--- config.mk ---
export PLATFORM = ihp-sg13g2
export DESIGN_NAME = minmax_sched
export DESIGN_NICKNAME = d
export VERILOG_FILES = /design/src/rtl/minmax_pkg.sv /design/src/rtl/minmax_pair.sv /design/src/rtl/minmax_sched.sv
export SDC_FILE = /design/constraint.sdc
export NUM_CORES = 1
export LEC_CHECK = 0
export BUFFER_PORTS_ARGS = -buffer_cell sg13g2_buf_4
export CORE_MARGIN = 20
export CORE_UTILIZATION = 50
export DETAILED_ROUTE_END_ITERATION = 8
export GPL_TIMING_DRIVEN = 0
export HOLD_SLACK_MARGIN = 0.1
export PLACE_DENSITY = 0.84
export SLEW_MARGIN = 20
export SYNTH_ARGS = -nofsm -noshare
export SYNTH_HDL_FRONTEND = slang
export SYNTH_SLANG_ARGS = --single-unit
--- constraint.sdc ---
create_clock -name clk -period 3.2 [get_ports clk]
set_input_delay 0.48 -clock clk [delete_from_list [all_inputs] [get_ports clk]]
set_output_delay 0.48 -clock clk [all_outputs]
set_load 0.03 [all_outputs]
--- src/rtl/minmax_pkg.sv ---
// Shared types and constants for the min/max scheduler.
package minmax_pkg;

  localparam int NREQ = 4;

  typedef enum logic [1:0] {
    IDLE = 2'd0,
    S1   = 2'd1,
    S2   = 2'd2,
    DONE = 2'd3
  } state_t;

endpackage

--- src/rtl/minmax_pair.sv ---
// Two-operand unsigned compare: lo is the smaller operand, hi the larger.
module minmax_pair #(
  parameter int W = 2
) (
  input  logic [W-1:0] x,
  input  logic [W-1:0] y,
  output logic [W-1:0] lo,
  output logic [W-1:0] hi
);

  assign lo = (x < y) ? x : y;
  assign hi = (x < y) ? y : x;

endmodule

--- src/rtl/minmax_sched.sv ---
// Round-robin scheduler that computes min/max of four operands per request.
// Optional op_cnt handshake counter enabled by defining MINMAX_SCHED_CNT_EN.
module minmax_sched
  import minmax_pkg::*;
#(
  parameter int W    = 2,
  parameter int NREQ = 4
) (
  input  logic                       clk,
  input  logic                       rst,
  input  logic [NREQ-1:0]            req,
  input  logic [NREQ-1:0][4*W-1:0]   req_op,
  output logic [NREQ-1:0]            gnt,
  output logic                       res_valid,
  input  logic                       res_ready,
  output logic [1:0]                 res_id,
  output logic [W-1:0]               res_min,
  output logic [W-1:0]               res_max,
`ifdef MINMAX_SCHED_CNT_EN
  output logic [7:0]                 op_cnt,
`endif
  output state_t                     state_dbg
);

  // Result handshake: res_valid is high for the whole DONE state and data is
  // held; a transfer happens on a clock edge where res_valid && res_ready.
  state_t         state, state_nxt;
  logic [1:0]     ptr, id_q, gnt_id, cand;
  logic           gnt_any;
  logic [W-1:0]   a_q, b_q, c_q, d_q;
  logic [W-1:0]   min_ab, min_cd, max_ab, max_cd;
  logic [W-1:0]   p0_x, p0_y, p1_x, p1_y;
  logic [W-1:0]   p0_lo, p0_hi, p1_lo, p1_hi;

  assign res_valid = (state == DONE);
  assign res_id    = id_q;
  assign state_dbg = state;

  // Search starts one past the last winner, so the last winner has lowest priority.
  always_comb begin
    gnt_any = 1'b0;
    gnt_id  = ptr;
    cand    = '0;
    for (int k = 1; k <= 4; k++) begin
      cand = ptr + 2'(k);
      if (!gnt_any && req[cand]) begin
        gnt_any = 1'b1;
        gnt_id  = cand;
      end
    end
  end

  always_comb begin
    state_nxt = state;
    gnt       = '0;
    case (state)
      IDLE: if (gnt_any && rst) begin
        gnt[gnt_id] = 1'b1;
        state_nxt   = S1;
      end
      S1:      state_nxt = S2;
      S2:      state_nxt = DONE;
      DONE:    if (res_ready) state_nxt = IDLE;
      default: state_nxt = IDLE;
    endcase
  end

  // The two compare units are shared: pairwise stage in S1, reduction in S2.
  always_comb begin
    p0_x = (state == S2) ? min_ab : a_q;
    p0_y = (state == S2) ? min_cd : b_q;
    p1_x = (state == S2) ? max_ab : c_q;
    p1_y = (state == S2) ? max_cd : d_q;
  end

  minmax_pair #(.W(W)) u_pair0 (.x(p0_x), .y(p0_y), .lo(p0_lo), .hi(p0_hi));
  minmax_pair #(.W(W)) u_pair1 (.x(p1_x), .y(p1_y), .lo(p1_lo), .hi(p1_hi));

  always_ff @(posedge clk or negedge rst) begin
    if (!rst) begin
      state   <= IDLE;
      ptr     <= 2'd3;
      id_q    <= '0;
      a_q     <= '0;
      b_q     <= '0;
      c_q     <= '0;
      d_q     <= '0;
      min_ab  <= '0;
      max_ab  <= '0;
      min_cd  <= '0;
      max_cd  <= '0;
      res_min <= '0;
      res_max <= '0;
    end else begin
      state <= state_nxt;
      case (state)
        IDLE: if (gnt_any) begin
          ptr                  <= gnt_id;
          id_q                 <= gnt_id;
          {a_q, b_q, c_q, d_q} <= req_op[gnt_id];
        end
        S1: begin
          min_ab <= p0_lo;
          max_ab <= p0_hi;
          min_cd <= p1_lo;
          max_cd <= p1_hi;
        end
        S2: begin
          res_min <= p0_lo;
          res_max <= p1_hi;
        end
        default: ;
      endcase
    end
  end

`ifdef MINMAX_SCHED_CNT_EN
  always_ff @(posedge clk or negedge rst) begin
    if (!rst)                   op_cnt <= '0;
    else if (res_valid && res_ready) op_cnt <= op_cnt + 8'd1;
  end
`endif

endmodule

==> Word-level counts from Yosys, hierarchy flattened <==
Cells that the tools add are included.
{ "totals": {"in_bits": 39, "regBits": 26, "wordCells": 73, "out_inout_bits": 13} }
{ "op_classes": {"add_sub_neg": 3, "eq_ne": 5, "reduce_logical": 11, "n_mux": 33, "magnitude_cmp": 8} }
{ "ops": {"columns": ["cell", "count"], "rows": [
  ["2-bit 2-to-1 mux", 14],
  ["8-bit binary-select mux with 2-bit select", 1],
  ["2-bit by 3-bit < comparator with 1-bit output, second input constant", 5],
  ["1-bit 2-to-1 mux", 9],
  ["1-bit binary-select mux with 2-bit select", 4],
  ["4-bit 2-to-1 mux", 2],
  ["8-bit 2-to-1 mux", 1],
  ["2-bit one-hot mux with 4 select lines", 1],
  ["1-bit logical AND", 5],
  ["2-bit adder, second input constant", 2],
  ["2-bit equality test, second input constant", 2],
  ["2-bit < comparator", 2],
  ["2-bit AND reduction", 2],
  ["1-bit zero test", 3],
  ["2-bit by 1-bit adder with 2-bit output, second input constant", 1],
  ["1-bit demux with 2-bit select", 1],
  ["2-bit by 1-bit equality test with 1-bit output, second input constant", 1],
  ["2-bit by 1-bit greater-or-equal comparator with 1-bit output, second input constant", 1],
  ["2-bit zero test", 1],
  ["2-bit by 1-bit inequality test with 1-bit output, second input constant", 1],
  ["2-bit inequality test, second input constant", 1]
]} }

==> Longest topological paths before layout <==
Gate-level depths: netlist of run 1.
{ "depth": {"ltp_word": 19, "depth_mapped": 7, "mapped_depth_nobuf": 5} }

==> Hierarchy <==
A second synthesis of run 1 with hierarchy kept.
{ "unflattened": {"cells_unflattened": 161, "area_unflattened_um2": 2826.2} }
{ "modules_own_cells": {"columns": ["mod", "area_per_inst_um2", "seq_area_each_um2", "cells_each", "instances"], "rows": [
  ["minmax_sched", 2659.3, 1273.7, 143, 1],
  ["minmax_pair", 83.5, 0.0, 9, 2]
]} }

==> Worst setup path after synthesis of run 1 <==
OpenSTA, ideal clock, no wires.
{ "synth_path": {"path_type": "input to output", "from": "input req[2]", "to": "output gnt[0]", "n_path_buf": 2, "arrival_ps": 1304, "cell_stages": 6, "setup_slack_ps": 1416, "required_time_ps": 2720, "cell_sequence": "nand2b_1 > a21oi_1 > or3_1 > buf_8 > buf_8 > nor3_1"} }
{ "synth_between": {"elab_chain_cells": 18, "elab_cells_between_ends": 30, "cone_classes": "2 x order compare; 20 x mux; 8 x reduce/logical"} }
{ "synth_lines": {"columns": ["element", "line", "text"], "rows": [
  ["start: declaration", "minmax_sched.sv:11", "input logic [NREQ-1:0] req,"],
  ["1-bit binary-select mux with 2-bit select", "minmax_sched.sv:46", "if (!gnt_any && req[cand]) begin"],
  ["1-bit 2-to-1 mux (implied by the code)", "minmax_sched.sv:46", null],
  ["1-bit 2-to-1 mux", "minmax_sched.sv:46", null],
  ["1-bit zero test", "minmax_sched.sv:46", null],
  ["1-bit logical AND", "minmax_sched.sv:46", null],
  ["1-bit 2-to-1 mux", "minmax_sched.sv:46", null],
  ["1-bit zero test", "minmax_sched.sv:46", null],
  ["1-bit logical AND", "minmax_sched.sv:46", null],
  ["[... 2 more ...]", null, null],
  ["1-bit logical AND", "minmax_sched.sv:46", null],
  ["2-bit 2-to-1 mux", "minmax_sched.sv:46", null],
  ["2-bit by 3-bit < comparator with 1-bit output (implied by the code) / 2-bit by 1-bit greater-or-equal comparator with 1-bit output (equally long branches)", "minmax_sched.sv:58", "gnt[gnt_id] = 1'b1;"],
  ["1-bit logical AND (implied by the code)", "minmax_sched.sv:58", null],
  ["1-bit 2-to-1 mux (implied by the code)", "minmax_sched.sv:58", null],
  ["1-bit demux with 2-bit select", "minmax_sched.sv:58", null],
  ["4-bit 2-to-1 mux (*)", "minmax_sched.sv:57", "IDLE: if (gnt_any && rst) begin"],
  ["4-bit 2-to-1 mux (*)", "minmax_sched.sv:56", "case (state)"],
  ["end: declaration", "minmax_sched.sv:13", "output logic [NREQ-1:0] gnt,"]
]} }
Mark *: on every way between the ends. The rest lies on a longest branch, timed or not. The select of a mux whose other input is x is not followed.

==> Worst setup path in the final report of run 1 <==
{ "layout_path": {"from": "input req[2]", "to": "output gnt[2]"} }
Same word-level chain as after synthesis.

==> results.md, run 1 <==
- Status: completed
- PortBufs: a little over 50
- Syn Inst Count: 180
- CTS Root Buffer Type: buf_4
- Metal2 WL: approximately 3000 um
- Post-detail-place hpwl: roughly 5300 um
- RSZ-0062 raised after global routing: false
- Tap Cells: 0
- Sequential share of the synthesized area: between 40% and 50%
- IO Count: 52
- Worst reg2reg path depth: 9
- Max-fanout violation count: 0
- Average via count per standard cell: around 6
- Final setup viols: 0
- Critical setup path kind: input pin to output port
- TritonCTS clock tree: done
- Metal4 Wirelength: ~150 um
- Avg Cell Area, Syn: 15.5 um^2
- Leak pwr: roughly 0.13 uW
- Antenna viol nets, final: 0
- Setup TNS Final: 0 ps
- Mapped Area: 2790 um^2
- Total Routing Usage GR: 7.07%
- # rows: 19
- Core ar.: roughly 5300 um^2
- Wire per inst: approximately 25 um
- Critical path required time: roughly 2700 ps
- Post-CTS resize count: 0
- Worst EP arrival: 1730 ps
- Area contributors post-synth: dfrbpq_1 46%, a22oi_1 7.4%, nor2b_1 7.1%
- CTS clock-pin slew for the worst setup and hold paths: roughly 40 ps
- Antenna cells: 0
- Skew-Pair Late Insertion Delay: approximately 190 ps
- DRC: 0
- Seq cells post-synth: 26
- Starting Density: between 50% and 60%
- Synthesized net count: 219
- Largest fanout on the critical path: 8
- Final WL: around 6200 um
- Utilization after layout: a little over two thirds
- CTS buffer count: 5
- Final hold violation count: 0
- Maxcap violations: 0
- Global-route wire length before repair: approximately 10000 um
- Commonest cells in the synthesized netlist: 26 x dfrbpq_1, 22 x nor2b_1, 19 x a22oi_1
- Setup crit end kind: output port
- Ys Warns: 1
- Synth unique cells: 24
- Slew @ Worst Pin: about 290 ps
- Skew final: 2.75 ps
- Die H: 115 um
- Tcrit/Tclk final: 69.0%
- H-tree depth: 2
- Die Footprint: 13200 um^2
- Largest net degree at the start of global routing: 9
- Number of DRC markers in iteration 0: between 100 and 150
- Most common cell in the netlist: dfrbpq_1
- Rel. slew slack: around 88%
- Overflow after GRT: 0
- Post-synth top area share: 45.6%
- Die X-Extent: 115 um
- Total clock sinks: 26
- Top_reg_cell synth: dfrbpq_1
- Area leader, netlist: dfrbpq_1
- Layout area overhead: 33.7%
- PD cells: 400 nW/um^2
- Vias after detailed routing: between 1500 and 2000
- Initial antenna violation count: 0
- First-pass DRT Iterations: 4
- Tmin final: 2210 ps
- VDD IR-drop max: roughly 4.7 mV
- Vias in the first global route: ~1600
- Hold WC Path Type: flip-flop to flip-flop
- Worst setup SP type: input pin
- Post-CTS setup buffer count: 0
- Routed wl Metal3: approximately 3100 um
- Slew Limit Fails: 0
- # nets final: 293
- Share of cells above drive strength 1: 24.8%
- Hold Crit Depth: 2
- Cts hold-fix bufs: 0
- # fillers: about 270
- Routability cong.: ~0.6
- CTS Buffer Depth: 2
- F_max: between 400 and 500 MHz
flip-flops by register name, indices dropped and copies added (netlist names):
signal,count
ptr,2
state_dbg,2
min_ab,2
c_q,2
a_q,2
res_max,2
res_min,2
b_q,2
res_id,2
min_cd,2
d_q,2
max_cd,2
max_ab,2
cell usage in the layout (no fill, tap or decap):
cell type	n
mux2_1	3
a21oi_1	15
nand3_1	1
nand2b_1	7
nor3_2	1
inv_1	8
o21ai_1	11
nand2_1	12
and3_1	3
buf_8	2
nor2_1	11
a22oi_1	19
and2_1	5
a21o_1	7
nor2_2	2
a221oi_1	9
buf_1	20
nor4_1	1
buf_4	56
dfrbpq_1	26
or2_1	1
buf_2	2
or3_1	1
nor2b_1	22
nor3_1	9
metrics by stage:
stage	total power (uW)	hold WS [ps]	area (um^2)	setup WS (ps)	cells
after floorplan	1140	262	2790	1420	180
after global placement	1330	273	3530	1280	231
after detailed placement	1370	278	3650	1000	247
after CTS	1500	291	3730	994	254
after global routing	1590	305	3730	868	254
final	1490	288	3730	991	254
power by group:
part / total [uW] / internal (uW) / switching, uW
Sequential: 726 / 651 / 74.7
Clock: 123 / 59.5 / 63.5
Combinational: 643 / 298 / 345
cell families (layout without fill, tap and decap cells):
logic type / Yosys count / count (layout) / share of synthesized area (%)
AO/OA/AOI/OAI: 61 / 61 / 23.7
buffers and inverters: 14 / 88 / 4.55
AND/OR/NAND/NOR: 76 / 76 / 24.2
multiplexers: 3 / 3 / 1.95
flip-flops: 26 / 26 / 45.6
critical path: stages:
cell,delay [ps]
buf_4,60
nor3_2,110
buf_1,180
or3_1,150
buf_8,80
buf_1,170
buf_8,120
buf_1,170
nor3_1,90
buf_4,100
area by class of cell:
cell class	count	area [um^2]	share of cell area [%]
timing repair buffer	67	856	22.9
multi-input combinational	140	1390	37.3
clock buffer	5	72.6	1.94
clock inverter	2	10.9	0.292
inverter	6	32.7	0.875
buffer	8	94.3	2.53
sequential	26	1270	34.1
path summary, 6_finish.rpt:
path	startpoint	to	slack, ps
min in group asynchronous	rst	max_cd[1]$_DFFE_PN0P_	770
hold / removal	res_max[0]$_DFFE_PN0P_	res_max[0]$_DFFE_PN0P_	290
max in group asynchronous	rst	max_ab[1]$_DFFE_PN0P_	2330
setup reg to reg	ptr[0]$_DFFE_PN1P_	b_q[0]$_DFFE_PN0P_	1570
hold reg to reg	res_max[0]$_DFFE_PN0P_	res_max[0]$_DFFE_PN0P_	290
setup / recovery	req[2]	gnt[2]	990
routing by layer:
| metal | GRT usage [%] | up-vias | part of all wire, % |
|---|---|---|---|
| Metal5 | 0 | - | 0.032 |
| Metal4 | 0 | 2 | 2.4 |
| Metal3 | 11.9 | 30 | 49 |
| Metal2 | 17.0 | 663 | 48 |
| Metal1 | - | 823 | - |
(Power assumes the default switching activity.)
==> run 2, diff against run 1 <==
--- a/config.mk
+++ b/config.mk
@@ -7,11 +7,11 @@
 export LEC_CHECK = 0
 export BUFFER_PORTS_ARGS = -buffer_cell sg13g2_buf_4
 export CORE_MARGIN = 20
-export CORE_UTILIZATION = 50
+export CORE_UTILIZATION = 47
 export DETAILED_ROUTE_END_ITERATION = 8
 export GPL_TIMING_DRIVEN = 0
 export HOLD_SLACK_MARGIN = 0.1
-export PLACE_DENSITY = 0.84
+export PLACE_DENSITY = 0.83
 export SLEW_MARGIN = 20
 export SYNTH_ARGS = -nofsm -noshare
 export SYNTH_HDL_FRONTEND = slang
==> constraint.sdc (replaced) <==
create_clock -name clk -period 1.81 [get_ports clk]
set_input_delay 0.2715 -clock clk [delete_from_list [all_inputs] [get_ports clk]]
set_output_delay 0.2715 -clock clk [all_outputs]
set_load 0.03 [all_outputs]
==> results.md, run 2 (same netlist as run 1, synthesis figures left out) <==
- Status: completed
- Worst Hold Path EP: state_dbg[0]$_DFFE_PN0P_
- Final setup viols: 0 (unchanged)
- IO Count: 52 (unchanged)
- Tcrit/Tclk final: about 95%
- Utilization after layout: 67.9% (-2.0 points)
- Reg2reg end: d_q[0]$_DFFE_PN0P_
- # nets final: 293 (unchanged)
- Max-fanout violation count: 0 (unchanged)
- Number of DRC markers in iteration 0: 65 (-41%)
- CTS Buffer Depth: 2 (unchanged)
- Die H: 117 um (+2.0%)
- Commonest non-fill, non-tap cell in the layout: buf_4
- Final Instance Count excl. Fillers: 254 (unchanged)
- Critical path required time: 1540 ps (-1180 ps)
- Starting Density: 50.6% (-1.6 points)
- Die Footprint: 13700 um^2 (+4.1%)
- Most frequent cells in the layout: 56 x buf_4, 25 x dfrbpq_1, 22 x nor2b_1, 19 x a22oi_1, 17 x buf_1
- H-tree depth: 2 (unchanged)
- Skew final: 2.08 ps (-0.676 ps)
- Routability cong.: 0.577 (-3.9%)
- Clk network pwr share: 8.3% (about the same)
- PD cells: 710 nW/um^2 (+78%)
- Initial antenna violation count: 0 (unchanged)
- Rel. slew slack: 88.3% (about the same)
- # fillers: 297 (+11%)
- Worst r2r src: ptr[0]$_DFFE_PN1P_
- Largest fanout on the critical path: 8 (unchanged)
- Hold WC Path Type: flip-flop to flip-flop
- Share of cells above drive strength 1: 26.8% (+2.0 points)
- Worst setup SP type: flip-flop
- Setup crit end kind: output port
- Worst reg2reg path depth: 9 (unchanged)
- Vias after detailed routing: 1550 (+2.1%)
- Overflow after GRT: 0 (unchanged)
- First-pass DRT Iterations: 4 (unchanged)
- Final setup margin: 97.3 ps (-894 ps)
- Pre-CTS WS: 27.4 ps (-976 ps)
- Vias in the first global route: 1595 (+2.6%)
- TritonCTS clock tree: done
- # rows: 19 (unchanged)
- Worst EP arrival: 1440 ps (-290 ps)
- Die X-Extent: 117 um (+2.0%)
- Final WL: 6380 um (+2.4%)
- Hold path startpoint: state_dbg[0]$_DFFE_PN0P_
- PortBufs: 51 (unchanged)
- Slew @ Worst Pin: 294 ps (+0.0858 ps)
- Total clock sinks: 26 (unchanged)
- CTS buffer count: 5 (unchanged)
- DRC: 0 (unchanged)
- Critical setup path kind: flip-flop to output port
- Total Routing Usage GR: 6.49% (-0.57 points)
- Setup TNS Final: 0 ps (unchanged)
- Global-route wire length before repair: 9960 um (+0.65%)
- Tmin final: 1710 ps
- Antenna viol nets, final: 0 (unchanged)
- Multi-input gate area: 1400 um^2 (+0.39%)
- Reg area: 1280 um^2 (+0.14%)
- Maxcap violations: 0 (unchanged)
- Sw power: 868 uW (+80%)
- Sw Share: 32.7% (+0.26 points)
- Post-detail-place hpwl: 5350 um (+1.7%)
- Int Power: 1790 uW (+78%)
- Sequential share of power: 48.4% (-0.3 points)
- Largest net degree at the start of global routing: 9 (unchanged)
- Tap Cells: 0 (unchanged)
- VDD IR-drop max: 4.53 mV (-3.4%)
- Wire per inst: 25.1 um (+2.4%)
- Layout area overhead: 34.1%
- Slew Limit Fails: 0 (unchanged)
- Antenna cells: 0 (unchanged)
- Leak pwr: 0.135 uW (+6.2%)
- Comb power frac: 43.3% (+0.2 points)
- Core ar.: 5520 um^2 (+3.2%)
- RSZ-0062 raised after global routing: true
- Skew-Pair Late Insertion Delay: 190 ps (about the same)
- Final hold violation count: 0 (unchanged)
- DP Cell Count: 247 (unchanged)
- Hold Crit Depth: 1 (-1)
- Setup slack, reg-to-reg: 400 ps (-1170 ps)
- F_max: ~580 MHz
- CTS Root Buffer Type: buf_4
- Average via count per standard cell: 6.10 (+2.1%)
- CTS clock-pin slew for the worst setup and hold paths: 50 ps (about the same)
run 2: final cells by class:
| class | count | area share [%] |
|---|---|---|
| buffer | 8 | 2.52 |
| multi-input combinational | 140 | 37.3 |
| timing repair buffer | 67 | 23.0 |
| clock buffer | 5 | 1.94 |
| clock inverter | 2 | 0.291 |
| inverter | 6 | 0.872 |
| sequential | 26 | 34.1 |
run 2: power by group through the flow:
stage	logic, uW	registers, uW	clock network [uW]
floorplan	683	1340	0
global placement	1050	1290	0
detailed placement	1140	1300	0
CTS	1150	1290	225
global route	1260	1320	243
finish	1150	1290	221
run 2: worst max path at each step:
stage                       start  endpoint  slack (ps)  cells past startpoint
2_1_floorplan              req[2]    gnt[0]         440                      6
3_3_place_gp               req[2]    gnt[3]         320                      6
3_5_place_dp               req[2]    gnt[0]          30                     10
4_1_cts        ptr[0]$_DFFE_PN1P_    gnt[0]          10                      9
5_1_grt        ptr[0]$_DFFE_PN1P_    gnt[2]         -20                      9
6_report       ptr[0]$_DFFE_PN1P_    gnt[2]         100                      9
run 2: routing by layer:
metal / routed length [um] / vias to the layer above / global-route usage, %
Metal1: - / 822 / -
Metal2: 3050 / 687 / 15.3
Metal3: 3170 / 41 / 11.2
Metal4: 152 / 0 / 0
Metal5: 0 / - / 0
run 2: critical path: stages (launching register included):
cell and delay (ps):
dfrbpq_2 220, nor3_2 60, buf_2 110, or3_1 170
buf_8 80, buf_2 110, buf_8 90, buf_2 120
nor3_1 130, buf_4 150
run 2: metrics by stage:
| stage | area [um^2] | hold WS, ps | total power, uW |
|---|---|---|---|
| after floorplan | 2790 | 262 | 2020 |
| after global placement | 3530 | 272 | 2340 |
| after detailed placement | 3650 | 276 | 2430 |
| after CTS | 3740 | 289 | 2660 |
| after global routing | 3740 | 307 | 2820 |
| final | 3740 | 286 | 2660 |
run 2: timing repair:
action / CTS / global route
setup buffers: 0 / 0
hold buffers: 0 / 0
pin swaps: 0 / 0
endpoints found under the setup margin: 2 / 4
resized for setup: 2 / 3
